--- src/rtl/sample_pacer_pkg.sv ---
// Shared types and helpers for the sample pacer: playback states, the status and
// control register fields it exposes, and a saturating counter increment.
package sample_pacer_pkg;

    localparam int DEF_DATA_WIDTH = 16;
    localparam int DEF_DEPTH_LOG2 = 8;
    localparam int DEF_DIV_WIDTH  = 16;
    localparam int COUNTER_WIDTH  = 16;

    typedef enum logic [1:0] {
        IDLE    = 2'd0,
        PRIMING = 2'd1,
        RUNNING = 2'd2
    } PACER_STATE;

    // Read-side status, packed for inclusion in RD_REGISTERS.
    typedef struct packed {
        logic [DEF_DEPTH_LOG2:0]    FillLevel;
        logic [COUNTER_WIDTH-1:0]   UnderrunCount;
        logic [COUNTER_WIDTH-1:0]   OverflowCount;
    } PACER_STATUS;

    // Control fields carried in WR_REGISTERS.
    typedef struct packed {
        logic                       Enable;
        logic                       Flush;
        logic [DEF_DIV_WIDTH-1:0]   RateDiv;
    } PACER_CONTROL;

    function automatic logic [COUNTER_WIDTH-1:0] satIncrement(input logic [COUNTER_WIDTH-1:0] value);
        if (value == {COUNTER_WIDTH{1'b1}}) begin
            return value;
        end else begin
            return value + COUNTER_WIDTH'(1);
        end
    endfunction

endpackage

--- src/rtl/sample_pacer_if.sv ---
// Sample stream from the UART streamer into the pacer: data/valid forward, ready back.
interface sample_pacer_if #(
    parameter int DATA_WIDTH = 16
);
    logic [DATA_WIDTH-1:0]  ipSample;
    logic                   ipValid;
    logic                   opReady;

    modport master (output ipSample, output ipValid, input opReady);
    modport slave  (input ipSample, input ipValid, output opReady);
endinterface

--- src/rtl/sample_pacer_fifo.sv ---
// Synchronous sample FIFO with flush; full/empty come from an extra-bit occupancy count
// so a full buffer reports 2**DEPTH_LOG2. Head read is combinational from the array.
module sample_fifo #(
    parameter int DATA_WIDTH = 16,
    parameter int DEPTH_LOG2 = 8,
    parameter int HEAD_WIDTH = 8
) (
    input  logic                    ipClk,
    input  logic                    ipReset,
    input  logic                    flush,
    input  logic                    write,
    input  logic [DATA_WIDTH-1:0]   writeData,
    input  logic                    pop,
    output logic [HEAD_WIDTH-1:0]   headData,
    output logic [DEPTH_LOG2:0]     count,
    output logic                    full,
    output logic                    empty
);
    localparam int DEPTH = 2 ** DEPTH_LOG2;
    localparam logic [DEPTH_LOG2:0]   FULL_COUNT = (DEPTH_LOG2 + 1)'(DEPTH);
    localparam logic [DEPTH_LOG2:0]   CNT_ONE    = (DEPTH_LOG2 + 1)'(1);
    localparam logic [DEPTH_LOG2-1:0] PTR_ONE    = DEPTH_LOG2'(1);

    logic [DATA_WIDTH-1:0]  mem_r [DEPTH];
    logic [DEPTH_LOG2-1:0]  wrPtr_r;
    logic [DEPTH_LOG2-1:0]  rdPtr_r;
    logic [DEPTH_LOG2:0]    count_r;
    logic                   doWrite_s;
    logic                   doPop_s;

    // A full FIFO refuses the write even when a pop frees a slot in the same cycle.
    assign full      = (count_r == FULL_COUNT);
    assign empty     = (count_r == {(DEPTH_LOG2 + 1){1'b0}});
    assign doWrite_s = write && !full && !flush;
    assign doPop_s   = pop && !empty && !flush;
    assign count     = count_r;
    assign headData  = mem_r[rdPtr_r][DATA_WIDTH-1 -: HEAD_WIDTH];

    // Pointer and occupancy tracking; flush and reset both return to empty.
    always_ff @(posedge ipClk) begin
        if (ipReset || flush) begin
            wrPtr_r <= {DEPTH_LOG2{1'b0}};
            rdPtr_r <= {DEPTH_LOG2{1'b0}};
            count_r <= {(DEPTH_LOG2 + 1){1'b0}};
        end else begin
            if (doWrite_s) begin
                wrPtr_r <= wrPtr_r + PTR_ONE;
            end
            if (doPop_s) begin
                rdPtr_r <= rdPtr_r + PTR_ONE;
            end
            case ({doWrite_s, doPop_s})
                2'b10:   count_r <= count_r + CNT_ONE;
                2'b01:   count_r <= count_r - CNT_ONE;
                default: count_r <= count_r;
            endcase
        end
    end

    // Sample storage write port.
    always_ff @(posedge ipClk) begin
        if (doWrite_s) begin
            mem_r[wrPtr_r] <= writeData;
        end
    end

endmodule

--- src/rtl/sample_pacer.sv ---
// Paces buffered signed audio samples out as offset-binary PWM duty values at a
// programmable rate, with priming, underrun/overflow accounting and flush.
module sample_pacer
    import sample_pacer_pkg::*;
#(
    parameter int DATA_WIDTH  = 16,
    parameter int DEPTH_LOG2  = 8,
    parameter int PRIME_LEVEL = 128,
    parameter int DIV_WIDTH   = 16,
    parameter int DUTY_WIDTH  = 8
) (
    input  logic                    ipClk,
    input  logic                    ipReset,
    sample_pacer_if.slave           stream,
    input  logic                    ipEnable,
    input  logic                    ipFlush,
    input  logic [DIV_WIDTH-1:0]    ipRateDiv,
    output logic [DUTY_WIDTH-1:0]   opDutyCycle,
    output logic                    opDutyStrobe,
    output logic [DEPTH_LOG2:0]     opFillLevel,
    output logic [15:0]             opUnderrunCount,
    output logic [15:0]             opOverflowCount
);
    localparam logic [DUTY_WIDTH-1:0] DUTY_MID    = {1'b1, {(DUTY_WIDTH - 1){1'b0}}};
    localparam logic [DEPTH_LOG2:0]   PRIME_COUNT = (DEPTH_LOG2 + 1)'(PRIME_LEVEL);
    localparam logic [DIV_WIDTH-1:0]  DIV_ONE     = DIV_WIDTH'(1);

    PACER_STATE             state_r;
    PACER_STATE             stateNext_s;
    logic [DIV_WIDTH-1:0]   rateCnt_r;
    logic [DIV_WIDTH-1:0]   rateCntNext_s;
    logic                   tick_s;
    logic                   popReq_s;
    logic                   underrun_s;
    logic                   overflow_s;
    logic [DUTY_WIDTH-1:0]  headData_s;
    logic [DEPTH_LOG2:0]    count_s;
    logic                   full_s;
    logic                   empty_s;
    logic [DUTY_WIDTH-1:0]  dutyNext_s;
    logic                   strobeNext_s;
    logic [DUTY_WIDTH-1:0]  duty_r;
    logic                   strobe_r;
    logic [15:0]            underrunCnt_r;
    logic [15:0]            overflowCnt_r;

    sample_fifo #(
        .DATA_WIDTH (DATA_WIDTH),
        .DEPTH_LOG2 (DEPTH_LOG2),
        .HEAD_WIDTH (DUTY_WIDTH)
    ) u_fifo (
        .ipClk      (ipClk),
        .ipReset    (ipReset),
        .flush      (ipFlush),
        .write      (stream.ipValid),
        .writeData  (stream.ipSample),
        .pop        (popReq_s),
        .headData   (headData_s),
        .count      (count_s),
        .full       (full_s),
        .empty      (empty_s)
    );

    assign popReq_s        = tick_s && !empty_s;
    assign underrun_s      = tick_s && empty_s;
    assign overflow_s      = stream.ipValid && full_s;
    assign stream.opReady  = !full_s;
    assign opFillLevel     = count_s;
    assign opDutyCycle     = duty_r;
    assign opDutyStrobe    = strobe_r;
    assign opUnderrunCount = underrunCnt_r;
    assign opOverflowCount = overflowCnt_r;

    // Playback state and rate divider; the divider only runs while RUNNING.
    always_comb begin
        stateNext_s   = state_r;
        rateCntNext_s = ipRateDiv;
        tick_s        = 1'b0;
        case (state_r)
            IDLE: begin
                if (ipEnable) begin
                    stateNext_s = PRIMING;
                end else begin
                    stateNext_s = IDLE;
                end
            end
            PRIMING: begin
                if (!ipEnable) begin
                    stateNext_s = IDLE;
                end else if (!ipFlush && (count_s >= PRIME_COUNT)) begin
                    stateNext_s = RUNNING;
                end else begin
                    stateNext_s = PRIMING;
                end
            end
            RUNNING: begin
                if (!ipEnable) begin
                    stateNext_s = IDLE;
                end else if (ipFlush) begin
                    stateNext_s = PRIMING;
                end else if (rateCnt_r == {DIV_WIDTH{1'b0}}) begin
                    // Tick: an empty FIFO here is an underrun and forces re-priming.
                    tick_s      = 1'b1;
                    stateNext_s = empty_s ? PRIMING : RUNNING;
                end else begin
                    rateCntNext_s = rateCnt_r - DIV_ONE;
                    stateNext_s   = RUNNING;
                end
            end
            default: begin
                stateNext_s = IDLE;
            end
        endcase
    end

    // Duty update: mid-scale whenever playback is not continuing, new sample on a pop.
    always_comb begin
        dutyNext_s   = duty_r;
        strobeNext_s = 1'b0;
        if (stateNext_s != RUNNING) begin
            dutyNext_s   = DUTY_MID;
            strobeNext_s = 1'b0;
        end else if (popReq_s) begin
            dutyNext_s   = {~headData_s[DUTY_WIDTH-1], headData_s[DUTY_WIDTH-2:0]};
            strobeNext_s = 1'b1;
        end else begin
            dutyNext_s   = duty_r;
            strobeNext_s = 1'b0;
        end
    end

    // State register and rate counter.
    always_ff @(posedge ipClk) begin
        if (ipReset) begin
            state_r   <= IDLE;
            rateCnt_r <= ipRateDiv;
        end else begin
            state_r   <= stateNext_s;
            rateCnt_r <= rateCntNext_s;
        end
    end

    // Registered duty output and saturating status counters.
    always_ff @(posedge ipClk) begin
        if (ipReset) begin
            duty_r        <= DUTY_MID;
            strobe_r      <= 1'b0;
            underrunCnt_r <= 16'h0000;
            overflowCnt_r <= 16'h0000;
        end else begin
            duty_r        <= dutyNext_s;
            strobe_r      <= strobeNext_s;
            underrunCnt_r <= underrun_s ? satIncrement(underrunCnt_r) : underrunCnt_r;
            overflowCnt_r <= overflow_s ? satIncrement(overflowCnt_r) : overflowCnt_r;
        end
    end

endmodule

--- src/flat_wrapper.sv ---
// flat-port wrapper written by rule: the top's interface ports become plain ports
module sample_pacer_flat import sample_pacer_pkg::*;
#(
    parameter int DATA_WIDTH  = 16,
    parameter int DEPTH_LOG2  = 8,
    parameter int PRIME_LEVEL = 128,
    parameter int DIV_WIDTH   = 16,
    parameter int DUTY_WIDTH  = 8
)
  (ipClk, ipReset, ipEnable, ipFlush, ipRateDiv, opDutyCycle, opDutyStrobe, opFillLevel, opUnderrunCount, opOverflowCount, stream_ipSample, stream_ipValid, stream_opReady);
  sample_pacer_if #(.DATA_WIDTH(DATA_WIDTH)) stream_i ();
  input  logic ipClk;
  input  logic ipReset;
  input  logic ipEnable;
  input  logic ipFlush;
  input  logic [DIV_WIDTH-1:0] ipRateDiv;
  output logic [DUTY_WIDTH-1:0] opDutyCycle;
  output logic opDutyStrobe;
  output logic [DEPTH_LOG2:0] opFillLevel;
  output logic [15:0] opUnderrunCount;
  output logic [15:0] opOverflowCount;
  input wire logic [$bits(stream_i.ipSample)-1:0] stream_ipSample;
  input wire logic [$bits(stream_i.ipValid)-1:0] stream_ipValid;
  output wire logic [$bits(stream_i.opReady)-1:0] stream_opReady;
  assign stream_i.ipSample = stream_ipSample;
  assign stream_i.ipValid = stream_ipValid;
  assign stream_opReady = stream_i.opReady;
  sample_pacer #(.DATA_WIDTH(DATA_WIDTH), .DEPTH_LOG2(DEPTH_LOG2), .PRIME_LEVEL(PRIME_LEVEL), .DIV_WIDTH(DIV_WIDTH), .DUTY_WIDTH(DUTY_WIDTH)) u_core (.ipClk(ipClk), .ipReset(ipReset), .stream(stream_i), .ipEnable(ipEnable), .ipFlush(ipFlush), .ipRateDiv(ipRateDiv), .opDutyCycle(opDutyCycle), .opDutyStrobe(opDutyStrobe), .opFillLevel(opFillLevel), .opUnderrunCount(opUnderrunCount), .opOverflowCount(opOverflowCount));
endmodule
--- config.mk ---
export PLATFORM = asap7
export DESIGN_NAME = sample_pacer_flat
export DESIGN_NICKNAME = d
export VERILOG_FILES = /design/src/rtl/sample_pacer_pkg.sv /design/src/rtl/sample_pacer_if.sv /design/src/rtl/sample_pacer_fifo.sv /design/src/rtl/sample_pacer.sv /design/src/flat_wrapper.sv
export SDC_FILE = /design/constraint.sdc
export NUM_CORES = 2
export LEC_CHECK = 0
export ABC_AREA = 1
export BUFFER_PORTS_ARGS = -buffer_cell BUFx2_ASAP7_75t_R
export CORE_MARGIN = 1.5
export CORE_UTILIZATION = 40
export CORNER = TC
export DETAILED_ROUTE_END_ITERATION = 10
export SYNTH_ARGS = -nofsm -noshare
export SYNTH_HDL_FRONTEND = slang
export SYNTH_SLANG_ARGS = --single-unit
export TNS_END_PERCENT = 5
--- constraint.sdc ---
# times in ps, capacitances in fF
create_clock -name ipClk -period 380 [get_ports ipClk]
set_input_delay 76 -clock ipClk [delete_from_list [all_inputs] [get_ports ipClk]]
set_output_delay 76 -clock ipClk [all_outputs]
set_load 0.5 [all_outputs]
### After elaboration in Yosys (flattened, before gate mapping)

Memories as Yosys holds them, arrays and structs flattened. A register that Yosys moved wholly into a read port is not among the register bits.
Index checks and enable logic that the tools add are counted.

* bits in registers: 84
* bits in writable memories: 4096
* output and inout port bits: 51
* memories kept: 1
* word-level logic and storage cells: 71

* $lt $le $gt $ge: 1
* equal/unequal tests: 8
* reduce and logical (&&, ||, !) cells: 19
* multiplexer cells: 23
* bitwise gates (word level): 3
* add/subtract/negate cells: 7

Memories
* u_core.u_fifo.mem_r: words 256, bits a word 16, rd ports 1, clocked after Yosys merged registers in 1, write ports 1, RTL line sample_pacer_fifo.sv:24 `logic [DATA_WIDTH-1:0] mem_r [DEPTH];`

Operators by type and width (number)
* $mux W16: 5
* $add A16 B1 Y16 const B: 2
* $eq A16 B16 Y1 const B: 2
* $pmux W9 S2: 1
* $add A8 B1 Y8 const B: 2
* $logic_not A16 Y1: 1
* $mux W8: 2
* $sub A16 B1 Y16 const B: 1
* $mux W2: 6
* $add A9 B1 Y9 const B: 1
* $eq A9 B9 Y1 const B: 1
* $ge A9 B8 Y1 const B: 1
* $logic_not A9 Y1: 1
* $sub A9 B1 Y9 const B: 1
* $logic_and A1 B1 Y1: 8
* $mux W1: 8
* $pmux W2 S3: 1
* $eq A2 B1 Y1 const B: 2
* $eq A2 B2 Y1 const B: 2
* $reduce_and A2 Y1: 2
* $logic_not A1 Y1: 3
* $not A1 Y1: 3
* $logic_not A2 Y1: 1
* $ne A2 B2 Y1 const B: 1
* 3 further kinds: 3

### Depth between registers and ports, before layout

* depth in word-level cells: 10
* gate-level depth with buffers: 15

### By module

From an unflattened synthesis, not the netlist that was laid out.

* cell total of the unflattened synthesis: 11521
* area, all modules: 1485.804 µm²

Modules (own cells, without submodules)
* sample_fifo: area an instance 1432.500 µm², seq. area each 606.820 µm², times used 1, cells each 11098
* sample_pacer: area an instance 53.304 µm², seq. area each 17.204 µm², times used 1, cells each 423

### Least setup slack after synthesis

No wires, ideal clock.

* kind: register to register
* from: register u_core.rateCnt_r[0]
* to: register u_core.u_fifo.count_r[8], in the netlist u_core.u_fifo.count[8]
* data arrival time: 415.4 ps
* buffers on the path: 0
* data required time: 359.6 ps
* setup slack: -55.8 ps
* cell stages (with the launch flop): 16
* library setup time: 20.4 ps
* period minus slack after synthesis: 435.8 ps
* cells stage by stage: DFFHQNx1 > NAND2x2 > NOR2x1 > AND2x2 > NAND2x2 > NOR2x2 > NAND2x2 > INVx2 > FAx1 > INVx1 > NAND3x1 > OAI21x1 > NAND3x1 > NAND2x1 > AND2x2 > NOR2x1

* cells in the longest elaborated chain, start to end: 10
* elaborated cells between the ends (all ways): 12

Ends and longest elaborated chain
* start, declared: RTL line sample_pacer.sv:30 `logic [DIV_WIDTH-1:0] rateCnt_r;`
* start signal, assigned: RTL line sample_pacer.sv:136 `rateCnt_r <= ipRateDiv;`
* start signal, assigned: RTL line sample_pacer.sv:139 `rateCnt_r <= rateCntNext_s;`
* $logic_not A16 Y1 (*): RTL line sample_pacer.sv:101 `end else if (rateCnt_r == {DIV_WIDTH{1'b0}}) begin`
* $mux W1 (*): RTL line sample_pacer.sv:101
* $mux W1 (*): RTL line sample_pacer.sv:99 `end else if (ipFlush) begin`
* $mux W1 (*): RTL line sample_pacer.sv:97 `if (!ipEnable) begin`
* $mux W1 (*): RTL line sample_pacer.sv:79 `case (state_r)`
* $logic_and A1 B1 Y1 (*): RTL line sample_pacer.sv:64 `assign popReq_s = tick_s && !empty_s;`
* $logic_and A1 B1 Y1 (*) (2 in a row): RTL line sample_pacer_fifo.sv:35 `assign doPop_s = pop && !empty && !flush;`
* $eq A2 B1 Y1 or $eq A2 B2 Y1 (tied branches): RTL line sample_pacer_fifo.sv:52 `case ({doWrite_s, doPop_s})`
* $pmux W9 S2 or $reduce_bool A2 Y1 (tied branches)
* end signal, assigned: RTL line sample_pacer_fifo.sv:53 `2'b10: count_r <= count_r + CNT_ONE;`
* end signal, assigned: RTL line sample_pacer_fifo.sv:54 `2'b01: count_r <= count_r - CNT_ONE;`
* end signal, assigned: RTL line sample_pacer_fifo.sv:55 `default: count_r <= count_r;`
* end, declared: RTL line sample_pacer_fifo.sv:27 `logic [DEPTH_LOG2:0] count_r;`

Mark *: on every way between the ends. The rest lies on a longest branch, timed or not.
A chain may end at the register's enable or synchronous reset.

==> impl_metrics.json <==
{
  "htree_levels": 3,
  "area_growth_pct": 10.2,
  "via_per_inst": 8.35,
  "drv_cap": 0,
  "ys_seq_area_share_pct": 42.4,
  "pin_count": 88,
  "synth_warnings": 1,
  "fin_util_pct": 44.2,
  "cp_top_family": "compound AO/OA/AOI/OAI gates",
  "period_share_pct": 118,
  "power_frac_comb_pct": 2.6,
  "wl_per_cell_um": 3.18,
  "r2r_cells": 15,
  "layout_setup_ws_ps": -68.4,
  "fp.dieW_um": 63.6,
  "swShare_pct": 20.3,
  "syn_inst": 11500,
  "row_count": 224,
  "violations": "setup timing",
  "dieArea_um2": 4050,
  "worst-path-stages": 15,
  "dr.pass1.iters": 7,
  "place_ws_ps": -70.3,
  "layout_commonest_cell": "AO21x1",
  "first_iter_violations": 2396,
  "power_leakage_nw": 1870,
  "run_status": "finished, violations left",
  "clockBufferDepth": 4,
  "max_stage_delay_ps": 76,
  "final_cell_area_um2": 1620,
  "rrSetupSlack_ps": -68,
  "clkLatencyLatePin_ps": 128,
  "p_seq_share_pct": 50.0,
  "initial_core_util_pct": 40.1,
  "fmaxAchievable_mhz": 2230,
  "synth_area_leader_cell": "DFFHQNx1",
  "n_fill_cell": 17100,
  "vias": 105000,
  "crit_chain": "INVx5 > BUFx12f > BUFx6f > BUFx12f > BUFx3 > AO21x1 > AO21x1 > NAND2x1 > AO21x1 > OAI21x1 > AOI21x1 > AOI21x1 > NAND2x1 > NAND2x1 > AOI21x1",
  "track_usage_pct": 11.3,
  "switching_power_mw": 2.72,
  "finalMaxSlewViolations": 0,
  "final_hold_viol_count": 0,
  "critPathLaunchType": "flip-flop",
  "gp_congestion": 0.589,
  "synth-main-ff-cell": "DFFHQNx1",
  "critPathMaxFanout": 16,
  "rsz0062_at_grt": "yes",
  "slew_headroom_pct": 33.8,
  "layout_min_cycle_time_ps": 448,
  "wirelength_um": 39900,
  "path_clk_slew_ps": 17,
  "grt_overflow": 0,
  "path_class": "reg2reg",
  "clock_power_share_pct": 47.4,
  "worst_slew_pin_slew_ps": 212,
  "grt_max_degree": 77,
  "placed_cell_area_um2": 1520,
  "synth_top_area_share_pct": 42.4,
  "core_area_um2": 3660,
  "io_buffers": 79,
  "fin_nets": 11800,
  "cts_inserted_buffers": 121,
  "grt_pass1_wl_um": 56900,
  "ir_drop_uv": 4960,
  "antenna_cells": 0,
  "yosys.cell_types.count": 42,
  "clock_skew_ps": 14.4,
  "syn_avg_cell_area_um2": 0.128,
  "die_h_um": 63.6,
  "critPathCaptureType": "flip-flop",
  "syn_nets": 11500,
  "powerDensity_nw_per_um2": 8280,
  "hpwl_um": 25500,
  "ys_ff_latch": 2140,
  "drive_above_1_share_pct": 22.9,
  "cts.sinks": 2140,
  "r2r-end": "u_core.opDutyCycle[5]$_SDFFE_PP0P_",
  "fin_tns_setup_ps": -11230,
  "grt_pass1_vias": 90800,
  "tritoncts": "built",
  "cts-root-buf": "BUFx16f",
  "ant_nets": 0,
  "cp_num_buf_inv": 5,
  "crit_required_ps": 491,
  "setup_viol": 1205,
  "min_path_type": "in2reg",
  "layout_common_cells": "AO21x1, DFFHQNx1, NOR2x1",
  "crit_path_end": "u_core.opDutyCycle[5]$_SDFFE_PP0P_",
  "synthTopCellsByArea": "DFFHQNx1, AO21x1, NOR2x1, NAND2x1, OA21x2",
  "worst_path_max_delay_cell": "DFFHQNx3",
  "critPathArrivalTime_ps": 560,
  "synth_area_um2": 1470,
  "finalPower_mw": 13.4,
  "p_int_mw": 10.7,
  "drc": 0,
  "synthArstFlopShare_pct": 0
}
==> kinds of logic after synthesis <==
group,after synthesis,share of synthesized area [%]
simple gates,3048,18.8
flops,2140,42.4
buf+inv,1329,6.47
xor+xnor,30,0.327
compound gates,4935,32.0
fa+ha+maj,1,0.0139
==> power by group through the flow <==
stage          clock network (mW)  logic, mW  registers, mW
2_1_floorplan                   0      0.236           6.93
5_1_grt                      6.58      0.364           6.69
3_5_place_dp                    0      0.331           6.94
6_report                     6.36      0.351           6.71
3_3_place_gp                    0      0.330           6.93
4_1_cts                      6.38      0.350           6.72
==> flip-flops by register name, indices dropped and copies added, names as in the netlist, named ones only <==
register,flops
u_core.opDutyCycle,8
u_core.opDutyStrobe,1
u_core.opOverflowCount,16
u_core.opUnderrunCount,16
u_core.rateCnt_r,16
u_core.state_r,2
u_core.u_fifo.count,9
u_core.u_fifo.mem_r,2048
u_core.u_fifo.rdPtr_r,8
u_core.u_fifo.wrPtr_r,8
==> how the worst min path moves through the flow <==
stage | from | to | slack, ps | depth (start not counted)
global placement | u_core.opUnderrunCount[4]$_SDFFE_PP0P_ | u_core.opUnderrunCount[4]$_SDFFE_PP0P_ | 59 | 1
global route | stream_ipSample[11] | u_core.u_fifo.mem_r[160][11]$_DFFE_PP_ | 13 | 3
CTS | stream_ipValid | u_core.opOverflowCount[14]$_SDFFE_PP0P_ | 0.6 | 6
floorplan | u_core.opUnderrunCount[4]$_SDFFE_PP0P_ | u_core.opUnderrunCount[4]$_SDFFE_PP0P_ | 57 | 1
detailed placement | u_core.opUnderrunCount[4]$_SDFFE_PP0P_ | u_core.opUnderrunCount[4]$_SDFFE_PP0P_ | 59 | 1
finish | stream_ipSample[11] | u_core.u_fifo.mem_r[160][11]$_DFFE_PP_ | 23 | 3
==> stage by stage <==
stage	std cells	hold WS (ps)
floorplan	11500	57.1
global placement	12100	59.3
detailed placement	12100	59.2
CTS	12500	0.587
global route	12500	13.4
finish	12500	23.5
==> area by class of cell <==
| class | instances | area (um2) | share of cell area (%) |
|---|---|---|---|
| clock buffer | 195 | 66.2 | 4.08 |
| clock inverter | 26 | 2.67 | 0.165 |
| inverter | 335 | 15.3 | 0.944 |
| multi-input combinational | 8017 | 755 | 46.6 |
| sequential | 2140 | 624 | 38.5 |
| tap | 674 | 19.7 | 1.21 |
| timing repair buffer | 1140 | 138 | 8.51 |
==> routing by layer <==
layer	wire length, um	part of all wire [%]	up-vias	track usage (%)
M1	-	-	39000	-
M2	15700	39	59100	27.4
M3	19400	49	6059	23.4
M4	4080	10	380	2.63
M5	596	1.5	2	1.31
M6	0	0	0	0
M7	0	0	-	0
==> synth_stat cells, types with 56 or more instances <==
library cell and n:
OA21x2 842, BUFx3 113, DFFHQNx1 2140, OAI22x1 71, AO21x1 3271, OAI21x1 181, INVx1 319, AND3x1 76
AND2x2 168, NOR2x1 1552, NAND2x1 1032, AOI21x1 471, NOR2x2 110, BUFx2 789, BUFx6f 56
==> worst register-to-register path, stage by stage (launching register included) <==
cell and delay (ps):
DFFHQNx3 76, INVx5 20, BUFx12f 31, BUFx6f 20, BUFx12f 23, BUFx3 35
AO21x1 23, AO21x1 23, NAND2x1 13, AO21x1 21, OAI21x1 14, AOI21x1 26
AOI21x1 36, NAND2x1 37, NAND2x1 17, AOI21x1 14
==> repair_timing <==
action,CTS,global route
setup buffers,60,50
hold buffers,89,0
resized for setup,135,93
pin swaps,49,82
hold endpoints to repair,159,0
gates cloned,20,12
setup endpoints to repair,978,1410
Note: power is estimated with default switching activity, not from simulation.
